[src/rtl/load_store_unit.sv]
// Load/store unit between the core memory stage and a word-wide ram.
// Turns RV32I byte/half/word accesses into single-word ram accesses, does
// read-modify-write for SB/SH and sign/zero-extends sub-word loads.
// Optional feature macro: LSU_MISALIGN_TRAP_EN (defined: misaligned accesses
// return an error; undefined: offending low address bits are forced to zero).
module load_store_unit #(
    parameter int unsigned ADDR_W = 12
) (
    input  logic              clk,
    input  logic              rst_n,
    input  logic              req_valid,
    output logic              req_ready,
    input  logic              req_we,
    input  logic [2:0]        req_funct3,
    input  logic [31:0]       req_addr,
    input  logic [31:0]       req_wdata,
    output logic              resp_valid,
    output logic [31:0]       resp_rdata,
    output logic              resp_err,
    output logic [ADDR_W-1:0] address,
    output logic [31:0]       data_in,
    output logic              store,
    output logic              load,
    input  logic [31:0]       data_out
);

    typedef enum logic [2:0] {StIdle, StRd, StRdw, StWr, StResp} state_e;

    state_e            state_q, state_d;
    logic              we_q;
    logic [2:0]        funct3_q;
    logic [ADDR_W+1:0] addr_q;
    logic [15:0]       wdata_q;
    logic [31:0]       word_q;
    logic [31:0]       rdata_q;
    logic              err_q;

    logic              accept;
    logic              is_half;
    logic              is_word;
    logic              reserved;
    logic              misalign;
    logic              req_err;
    logic [ADDR_W+1:0] acc_addr;
    logic [1:0]        lane;
    logic [7:0]        rd_byte;
    logic [15:0]       rd_half;
    logic [31:0]       load_res;
    logic [31:0]       merged;
    logic              unused_addr;

    // Bits above the ram range only alias, they are never decoded.
    assign unused_addr = ^req_addr[31:ADDR_W+2];

    // Request decode: width class, reserved encodings, alignment.
    always_comb begin
        accept   = req_valid && (state_q == StIdle);
        is_half  = (req_funct3[1:0] == 2'b01);
        is_word  = (req_funct3[1:0] == 2'b10);
        reserved = (req_funct3 == 3'b011) || (req_funct3 == 3'b110) ||
                   (req_funct3 == 3'b111);
        misalign = (is_half && req_addr[0]) || (is_word && (req_addr[1:0] != 2'b00));
        acc_addr = req_addr[ADDR_W+1:0];
`ifdef LSU_MISALIGN_TRAP_EN
        req_err  = reserved || misalign;
`else
        req_err  = reserved;
        if (is_half) acc_addr[0] = 1'b0;
        if (is_word) acc_addr[1:0] = 2'b00;
`endif
    end

    // Lane extraction for loads and lane merge for sub-word stores.
    always_comb begin
        lane    = addr_q[1:0];
        rd_byte = data_out[{lane, 3'b000} +: 8];
        rd_half = addr_q[1] ? data_out[31:16] : data_out[15:0];
        case (funct3_q)
            3'b000:  load_res = {{24{rd_byte[7]}}, rd_byte};
            3'b001:  load_res = {{16{rd_half[15]}}, rd_half};
            3'b010:  load_res = data_out;
            3'b100:  load_res = {24'h0, rd_byte};
            3'b101:  load_res = {16'h0, rd_half};
            default: load_res = 32'h0;
        endcase
        merged = data_out;
        if (funct3_q[1:0] == 2'b00) begin
            merged[{lane, 3'b000} +: 8] = wdata_q[7:0];
        end else begin
            merged[{addr_q[1], 4'b0000} +: 16] = wdata_q;
        end
    end

    // State register.
    always_ff @(posedge clk or negedge rst_n) begin
        if (!rst_n) begin
            state_q <= StIdle;
        end else begin
            state_q <= state_d;
        end
    end

    // Next-state logic.
    always_comb begin
        state_d = state_q;
        case (state_q)
            StIdle: begin
                if (req_valid) begin
                    if (req_err) begin
                        state_d = StResp;
                    end else if (req_we && is_word) begin
                        state_d = StWr;
                    end else begin
                        state_d = StRd;
                    end
                end
            end
            StRd:    state_d = StRdw;
            StRdw:   state_d = we_q ? StWr : StResp;
            StWr:    state_d = StResp;
            StResp:  state_d = StIdle;
            default: state_d = StIdle;
        endcase
    end

    // Request capture and ram read-data handling.
    always_ff @(posedge clk or negedge rst_n) begin
        if (!rst_n) begin
            we_q     <= 1'b0;
            funct3_q <= 3'b000;
            addr_q   <= '0;
            wdata_q  <= 16'h0;
            word_q   <= 32'h0;
            rdata_q  <= 32'h0;
            err_q    <= 1'b0;
        end else if (accept) begin
            we_q     <= req_we;
            funct3_q <= req_funct3;
            addr_q   <= acc_addr;
            wdata_q  <= req_wdata[15:0];
            word_q   <= req_wdata;
            rdata_q  <= 32'h0;
            err_q    <= req_err;
        end else if (state_q == StRdw) begin
            if (we_q) begin
                word_q <= merged;
            end else begin
                rdata_q <= load_res;
            end
        end
    end

    // Outputs decoded from state; response fields are zero outside RESP.
    always_comb begin
        req_ready  = (state_q == StIdle);
        load       = (state_q == StRd);
        store      = (state_q == StWr);
        resp_valid = (state_q == StResp);
        address    = addr_q[ADDR_W+1:2];
        data_in    = store ? word_q : 32'h0;
        resp_rdata = resp_valid ? rdata_q : 32'h0;
        resp_err   = resp_valid ? err_q : 1'b0;
    end

endmodule

[config.mk]
export PLATFORM = ihp-sg13g2
export DESIGN_NAME = load_store_unit
export DESIGN_NICKNAME = d
export VERILOG_FILES = /design/src/rtl/load_store_unit.sv
export SDC_FILE = /design/constraint.sdc
export NUM_CORES = 1
export LEC_CHECK = 0
export BUFFER_PORTS_ARGS = -buffer_cell sg13g2_buf_2
export CORE_ASPECT_RATIO = 1.1
export CORE_UTILIZATION = 51
export DETAILED_ROUTE_END_ITERATION = 10
export PLACE_DENSITY = 0.79
export SLEW_MARGIN = 20
export SYNTH_ARGS = -nofsm -noshare
export SYNTH_HDL_FRONTEND = slang
export SYNTH_SLANG_ARGS = --single-unit
[constraint.sdc]
create_clock -name clk -period 1.2 [get_ports clk]
set_input_delay 0.12 -clock clk [delete_from_list [all_inputs] [get_ports clk]]
set_output_delay 0.12 -clock clk [all_outputs]
set_load 0.005 [all_outputs]
==> results.yml, run 1 <==
run_status:
  status: "complete, but fails checks"
  failed_checks: "fanout limit"
floorplan:
  die-area_um2: 31500
  tap-cell-count: 0
  die_w_um: 171
  coreArea_um2: 20000
  die_h_um: 184
  rows: 39
  start_util_pct: 51.9
  io_pins: 184
timing:
  max_freq_mhz: 834
  min_period_over_period_pct: 99.9
  post-route-min-period_ns: 1.20
  finClkSkew_ns: 0.0282
  drv_slew: 0
  drv_fanout: 1
  rsz0062_at_grt: "true"
  tightest_slew_ns: 0.381
  max-slew-margin-rel_pct: 84.8
  final.setup.worst_slack_ns: 0.000677
  hold_viol: 0
  finalSetupViolations: 0
synth:
  ys_warn_count: 1
  synthCells: 617
  ys_types: 30
  avgSynthCellArea_um2: 16.8
  synthesis.nets: 720
  yosysSeqAreaShare_pct: 48.3
  synth_top_cell_by_area: "dfrbpq_1"
  yosys-top-cells-count: "102 x dfrbpq_1, 83 x and2_1, 81 x a22oi_1, 66 x o21ai_1, 47 x mux2_1"
  yosysTopAreaCellShare_pct: 48.3
  yosys-top-cells-area: "dfrbpq_1 48%, a22oi_1 8.5%, mux2_1 8.2%"
  yosysMostFrequentCell: "dfrbpq_1"
  syn-cell-area_um2: 10300
  synth-main-ff-cell: "dfrbpq_1"
  ys_ff_latch: 102
worst_setup_path:
  worst_setup_path_start_kind: "register"
  crit_path_max_fanout: 7
  reg2regPathDepth: 8
  path_cells: "buf_2 > nor2b_2 > and2_2 > buf_16 > buf_8 > and2_1 > buf_2"
  r2r-end: "word_q[9]"
  max_stage_delay_ns: 0.19
  arrival_ns: 1.08
  rr_startpoint: "state_q[2]"
  regToRegSetupSlack_ns: 0.03
  crit_type: "register to output pin"
  cp.required_ns: 1.08
  crit_top_cell: "buf_2"
  cp_slowest_cell: "dfrbpq_2"
  critPathCaptureType: "output pin"
clock_tree:
  root_buffer: "buf_8"
  clkSlewWorstSetupHoldPaths_ns: 0.03
  numCtsBuffers: 17
  htree_levels: 4
  cts.sinks: 102
  cts_buffer_depth: 2
  cts_tree: "done"
  clk_latency_ns: 0.31
placed_design:
  portBuffers: 165
  dp_hpwl_um: 21600
  preCtsSetupSlack_ns: 0.00497
  gp_congestion: 0.569
worst_hold_path:
  whs_endpoint: "addr_q[5]"
  min_from: "req_addr[5]"
  whs_path_depth: 2
  hp-class: "input port to register"
global_route:
  grt_max_degree: 17
  grt_usage_pct: 11.2
  antenna_found_initial: 0
  grt_pass1_wl_um: 39200
  grt_pass1_vias: 5429
  gr-total-overflow: 0
detailed_routing:
  drt_iter0_drc: 475
  routedLengthmetal2_um: 13800
  drc_errors: 0
  wl_metal4_um: 2060
  post_drt_via_cell_ratio: 6.53
  num_vias: 5663
  wl_metal3_um: 11400
  wl_per_cell_um: 31.5
  totalWireLength_um: 27300
  antenna_left: 0
  drtPass1Iterations: 5
cells_and_area:
  nNetsFinal: 962
  antennaDiodeCount: 0
  multi_input_area_um2: 4570
  final_util_pct: 67.0
  drive_above_1_share_pct: 30.1
  fillers: 960
  ff_latch_area_um2: 5000
  syn2layout_area_growth_pct: 29.3
power:
  powerDensity_nw_per_um2: 1220
  vdd_drop_max_uv: 16900
  p_total_mw: 16.3
  leakage_nw: 526
flow_run:
  drv_cap: 0
## how the worst max path moves through the flow
stage | start | endpoint | slack [ns] | cells past startpoint
final | state_q[2] | data_in[6] | 0.0007 | 7
after global placement | state_q[2] | resp_rdata[24] | 0.04 | 6
after floorplan | funct3_q[0] | rdata_q[4] | 0.21 | 7
after CTS | state_q[1] | resp_rdata[0] | -0.01 | 5
after global routing | state_q[1] | data_in[8] | -0.06 | 6
after detailed placement | state_q[2] | resp_rdata[18] | 0.005 | 6
## timing repair
item	in CTS	in global routing
hold endpoints to repair	0	10
hold buffers	0	10
endpoints found under the setup margin	67	138
resized for setup	29	29
setup buffers	11	5
pin swaps	5	8
## registers in the layout, summed over array words and instances, names as in the netlist
signal	cells
err_q	1
word_q	32
addr_q	14
state_q	3
rdata_q	32
wdata_q	16
we_q	1
funct3_q	3
## final cells by class
type                       instances  share of cell area [%]
clock buffer                      17                    5.60
sequential                       102                    37.4
inverter                           6                   0.271
timing repair buffer             287                    22.2
clock inverter                    10                   0.407
multi-input combinational        445                    34.2
## through the flow
| stage | hold slack (ns) | std cells | cell area (um^2) | TNS (ns) |
|---|---|---|---|---|
| 2_1_floorplan | 0.216 | 617 | 10300 | 0 |
| 3_3_place_gp | 0.278 | 814 | 11900 | 0 |
| 3_5_place_dp | 0.288 | 814 | 11900 | 0 |
| 4_1_cts | 0.00299 | 852 | 13000 | -0.0138 |
| 5_1_grt | -0.0300 | 867 | 13400 | -3.04 |
| 6_report | 0.0169 | 867 | 13400 | 0 |
## kinds of logic (layout without fill, tap and decap cells)
| logic type | Yosys count | count (layout) | synth area share (%) |
|---|---|---|---|
| buffers and inverters | 70 | 320 | 7.84 |
| AOI/OAI and AO/OA | 153 | 153 | 14.9 |
| and+or+nand+nor | 244 | 244 | 20.6 |
| muxes | 47 | 47 | 8.24 |
| xor gates and xnor gates | 1 | 1 | 0.140 |
| DFF | 102 | 102 | 48.3 |
## power breakdown
group          internal (mW)  switching (mW)
clock                   2.02            1.01
combinational           2.82            2.98
sequential              6.85           0.669
## cells in the final DEF, fill, tap and decap left out, types with 4 or more instances in the layout
cell	n
inv_1	14
dlygate4sd3_1	10
mux2_1	47
nor2b_1	20
buf_4	5
buf_8	16
nor2_1	30
a21oi_1	4
dfrbpq_2	4
dfrbpq_1	98
a22oi_1	81
buf_1	56
and2_2	4
o21ai_1	66
or2_1	10
nand2_1	44
and2_1	79
nand2_2	4
nor3_1	4
buf_2	197
buf_16	20
nand3_1	19
nand2b_1	16
## per-layer routing
| metal | vias up | part of all wire (%) | GRT usage (%) |
|---|---|---|---|
| Metal4 | 9 | 7.5 | 0.603 |
| Metal3 | 299 | 42 | 16.5 |
| Metal5 | - | 0.18 | 0 |
| Metal2 | 2634 | 50 | 29.0 |
| Metal1 | 2721 | - | - |
## critical path, delay by kind of cell, from the launching register on
family,cells,cell delay (ns)
simple gates,3,0.27
buf+inv,4,0.34
flops,1,0.19
Note: power is estimated with default switching activity, not from simulation.
==> run 2, diff against run 1 <==
Settings changed: BUFFER_PORTS_ARGS -buffer_cell sg13g2_buf_2 to -buffer_cell sg13g2_buf_1.
==> run 2 against run 1 <==
Effect of this change:
- utilization down 1.1 points
- setup slack worse by 0.044 ns
- maximum frequency down 3.5%
- flip-flop and latch count unchanged
- die area unchanged
- clock skew down 0.023 ns
- clock power about the same
- the run ends with fanout limit, setup timing unresolved
- global-route usage up 0.11 points
- critical path depth down 1
==> results.yml, run 2 (synthesized netlist as in run 1, its figures left out) <==
run_status:
  status: "complete, but fails checks"
  failed_checks: "fanout limit, setup timing"
worst_setup_path:
  worst_setup_path_start_kind: "register"
  path_cells: "inv_2 > nor3_2 > buf_8 > buf_8 > and2_1 > buf_2"
  crit_top_cell: "buf_8"
  max_stage_delay_ns: 0.21
  crit_path_max_fanout: 5
  critPathTopFamily: "buffers and inverters"
  cp.buffers_inverters: 4
  crit_type: "register to output pin"
  critPathCaptureType: "output pin"
  cp.required_ns: 1.08
  cp_slowest_cell: "dfrbpq_2"
  arrival_ns: 1.12
floorplan:
  die_h_um: 184
  die-area_um2: 31500
  start_util_pct: 51.9
  rows: 39
  die_w_um: 171
  io_pins: 184
  tap-cell-count: 0
  coreArea_um2: 20000
timing:
  max_freq_mhz: 804
  holdWs_ns: 0.0154
  drv_fanout: 1
  finClkSkew_ns: 0.00563
  max-slew-margin-rel_pct: 87.8
  final.setup.worst_slack_ns: -0.0431
  post-route-min-period_ns: 1.24
  min_period_over_period_pct: 104
  tightest_slew_ns: 0.306
  hold_viol: 0
  rsz0062_at_grt: "true"
  drv_slew: 0
  finalSetupViolations: 54
detailed_routing:
  num_vias: 5589
  antenna_left: 0
  post_drt_via_cell_ratio: 6.45
  drt_iter0_drc: 396
  wl_per_cell_um: 30.5
  drtPass1Iterations: 5
  drc_errors: 0
  totalWireLength_um: 26400
clock_tree:
  cts.sinks: 102
  root_buffer: "buf_8"
  clk_latency_ns: 0.30
  numCtsBuffers: 17
  cts_buffer_depth: 2
  clkSlewWorstSetupHoldPaths_ns: 0.03
  htree_levels: 4
  cts_tree: "done"
placed_design:
  postPlaceCellArea_um2: 11600
  portBuffers: 165
  gp_congestion: 0.570
  dp_hpwl_um: 21100
cells_and_area:
  drive_above_1_share_pct: 16.1
  antennaDiodeCount: 0
  syn2layout_area_growth_pct: 27.1
  nNetsFinal: 962
  fillers: 973
  reg_top3: "rdata_q (32), word_q (32), wdata_q (16)"
  final_area_um2: 13200
  final_common_cell: "buf_1"
  final_cell_mix: "167 x buf_1, 99 x dfrbpq_1, 81 x and2_1, 81 x a22oi_1, 80 x buf_2"
global_route:
  gr-total-overflow: 0
  antenna_found_initial: 0
  grt_pass1_wl_um: 39700
  grt_pass1_vias: 5571
  grt_max_degree: 17
  grt_usage_pct: 11.3
worst_hold_path:
  hp-class: "input port to register"
power:
  leakage_nw: 529
  powerDensity_nw_per_um2: 1220
  vdd_drop_max_uv: 16800
flow_run:
  drv_cap: 0
## run 2: cell types whose count changed in the layout (fill, tap and decap cells not counted), moves of 3 or more
cell           previous run  this run
dlygate4sd3_1            10        15
buf_8                    16        13
buf_1                    56       167
buf_4                     5        10
buf_2                   197        80
## run 2: report_power, final
group          total [mW]  internal, mW  switching (mW)
clock                3.03          2.02            1.01
combinational        5.51          2.67            2.85
sequential           7.54          6.85           0.690
## run 2: final timing paths
kind                        startpoint            end  slack [ns]  cells past startpoint
setup / recovery            state_q[2]  resp_rdata[0]       -0.04                      6
hold / removal             req_addr[4]      addr_q[4]        0.02                      2
setup reg to reg            state_q[0]     word_q[31]        0.06                      6
hold reg to reg             rdata_q[9]     rdata_q[9]        0.30                      2
max in group asynchronous        rst_n     wdata_q[6]        0.70                      3
min in group asynchronous        rst_n    rdata_q[13]        0.10                      2
## run 2: per-layer routing
metal | track usage [%] | wire length, um | vias up
Metal3 | 17.4 | 11300 | 276
Metal4 | 0.661 | 1820 | 2
Metal1 | - | - | 2720
Metal5 | 0 | 2 | -
Metal2 | 28.4 | 13300 | 2591
## run 2: layout make-up
type | count | area (um^2) | share of cell area, %
sequential | 102 | 5000 | 38.0
multi-input combinational | 445 | 4560 | 34.7
timing repair buffer | 287 | 2750 | 20.9
clock buffer | 17 | 749 | 5.70
clock inverter | 10 | 54.4 | 0.414
inverter | 6 | 36.3 | 0.276
## run 2: what timing repair did
action | 4_1_cts | 5_1_grt
setup buffers | 10 | 8
hold buffers | 11 | 4
hold endpoints to repair | 11 | 4
resized for setup | 55 | 36
endpoints found under the setup margin | 67 | 95
pin swaps | 3 | 6
## run 2: per-stage QoR
| step | worst slack (ns) | setup TNS [ns] | util (%) | total power [mW] | instances |
|---|---|---|---|---|---|
| after global routing | -0.101 | -4.75 | 65.9 | 16.8 | 867 |
| after CTS | -0.0328 | -0.624 | 64.6 | 15.8 | 856 |
| after detailed placement | 0.0488 | 0 | 58.2 | 12.4 | 808 |
| final | -0.0431 | -1.17 | 65.9 | 16.1 | 867 |
| after floorplan | 0.214 | 0 | - | 11.1 | 617 |
| after global placement | 0.0672 | 0 | 58.2 | 12.2 | 808 |
==> run 3, diff against run 2 <==
Settings changed: GPL_ROUTABILITY_DRIVEN set to 1, HOLD_SLACK_MARGIN set to 0.06, SETUP_SLACK_MARGIN set to 0.5.
==> run 3 against run 2 <==
Effect of this change:
- the run still ends with fanout limit, setup timing unresolved
- wire length increased by 22%
- clock skew is 0.00087 ns lower
- register-to-register slack worse by 0.15 ns
- die area stayed put
- maximum frequency down 4.5%
- combinational power rose by 37%
- sequential power up 0.8%
- sequential share of layout area decreased by 4.6 points
- first-iteration DRC count is 59% higher
- flip-flop and latch count is the same
==> results.yml, run 3 (synthesized netlist as in run 1, its figures left out) <==
power:
  p_total_mw: 18.2
  powerDensity_nw_per_um2: 1220
  leakage_nw: 478
  vdd_drop_max_uv: 30600
worst_setup_path:
  max_stage_delay_ns: 0.20
  crit_type: "register to output pin"
  critPathCaptureType: "output pin"
  cp_slowest_cell: "dfrbpq_2"
  crit_path_max_fanout: 7
  crit_top_cell: "buf_16"
  arrival_ns: 1.18
  path_cells: "buf_1 > nor2b_2 > and2_2 > buf_16 > buf_16 > and2_1 > buf_2"
  worst_setup_path_start_kind: "register"
  cp.required_ns: 1.08
detailed_routing:
  drt_iter0_drc: 628
  antenna_left: 0
  drtPass1Iterations: 4
  wl_per_cell_um: 33.6
  wl_metal4_um: 3470
  routedLengthmetal2_um: 15600
  drc_errors: 0
  totalWireLength_um: 32200
  wl_metal3_um: 13100
  num_vias: 6468
  post_drt_via_cell_ratio: 6.74
cells_and_area:
  final_common_cell: "buf_1"
  reg_top3: "rdata_q (32), word_q (32), wdata_q (16)"
  antennaDiodeCount: 0
  syn2layout_area_growth_pct: 44.7
  finalNonFillerCells: 959
  fillers: 767
  nNetsFinal: 1054
  drive_above_1_share_pct: 24.9
  final_util_pct: 75.1
  final_cell_mix: "153 x buf_1, 109 x buf_2, 92 x dfrbpq_1, 81 x a22oi_1, 80 x and2_1"
timing:
  max-slew-margin-rel_pct: 86.1
  setup-tns-final_ns: -4.77
  holdWs_ns: 0.0945
  max_freq_mhz: 768
  drv_slew: 0
  finClkSkew_ns: 0.00476
  post-route-min-period_ns: 1.30
  min_period_over_period_pct: 108
  tightest_slew_ns: 0.348
  hold_viol: 0
  drv_fanout: 1
  final.setup.worst_slack_ns: -0.102
  rsz0062_at_grt: "true"
  finalSetupViolations: 127
clock_tree:
  root_buffer: "buf_8"
  numCtsBuffers: 17
  cts.sinks: 102
  cts_buffer_depth: 2
  cts_tree: "done"
  clkSlewWorstSetupHoldPaths_ns: 0.03
  htree_levels: 4
  clk_latency_ns: 0.30
floorplan:
  rows: 39
  start_util_pct: 51.9
  die_w_um: 171
  io_pins: 184
  die_h_um: 184
  coreArea_um2: 20000
  die-area_um2: 31500
  tap-cell-count: 0
flow_run:
  drv_cap: 0
global_route:
  grt_usage_pct: 13.2
  gr-total-overflow: 0
  antenna_found_initial: 0
  grt_pass1_vias: 6240
  grt_pass1_wl_um: 45900
  grt_max_degree: 17
placed_design:
  gp_congestion: 0.601
  dp_hpwl_um: 22000
  place_inst: 818
  portBuffers: 165
worst_hold_path:
  hp-class: "input port to register"
run_status:
  failed_checks: "fanout limit, setup timing"
  status: "complete, but fails checks"
-- run 3: changes by cell type in the layout (fill, tap and decap cells not counted), moves of 7 or more --
cell,change
dlygate4sd3_1,+34
nand2_1,-11
buf_1,-14
nand2_2,+11
buf_2,+29
dfrbpq_2,+7
buf_8,+34
dfrbpq_1,-7
-- run 3: worst max-delay path, delay by kind of cell (launching register included) --
| family | cells | cell delay (ns) |
|---|---|---|
| flops | 1 | 0.20 |
| buf+inv | 4 | 0.36 |
| simple gates | 3 | 0.31 |
-- run 3: worst paths after layout --
check / startpoint / to / slack [ns] / cells after the start
hold reg to reg: rdata_q[14] / rdata_q[14] / 0.29 / 2
setup / recovery: state_q[2] / data_in[19] / -0.10 / 7
min in group asynchronous: rst_n / wdata_q[6] / 0.16 / 1
hold / removal: data_out[4] / word_q[4] / 0.09 / 3
max in group asynchronous: rst_n / rdata_q[0] / 0.71 / 3
setup reg to reg: state_q[2] / word_q[14] / -0.09 / 9
-- run 3: routing by layer --
layer	up-vias	share of wire [%]	GRT usage, %
Metal4	10	11	1.55
Metal5	-	0.24	0
Metal3	502	41	19.4
Metal1	2900	-	-
Metal2	3056	48	33.6
-- run 3: cell type report --
| class | count | area, um^2 | share of cell area [%] |
|---|---|---|---|
| sequential | 102 | 5020 | 33.5 |
| multi-input combinational | 445 | 4630 | 30.9 |
| timing repair buffer | 379 | 4490 | 30.0 |
| clock buffer | 17 | 749 | 5.00 |
| clock inverter | 10 | 54.4 | 0.363 |
| inverter | 6 | 36.3 | 0.242 |
-- run 3: repair_timing --
action | in CTS | in global routing
hold buffers | 49 | 0
setup buffers | 53 | 12
gates resized for setup | 187 | 38
pin swaps | 24 | 19
endpoints found under the hold margin | 61 | 0
setup endpoints to repair | 182 | 183
-- run 3: per-stage QoR --
stage,worst slack [ns],area (um^2)
detailed placement,-0.114,11800
global route,-0.167,15000
global placement,0.0150,11700
floorplan,0.218,10800
CTS,-0.0744,14700
finish,-0.102,15000
-- run 3: power by group --
part	switching [mW]	internal, mW
sequential	0.734	6.87
clock	1.07	2.02
combinational	3.54	3.99
total	5.34	12.9
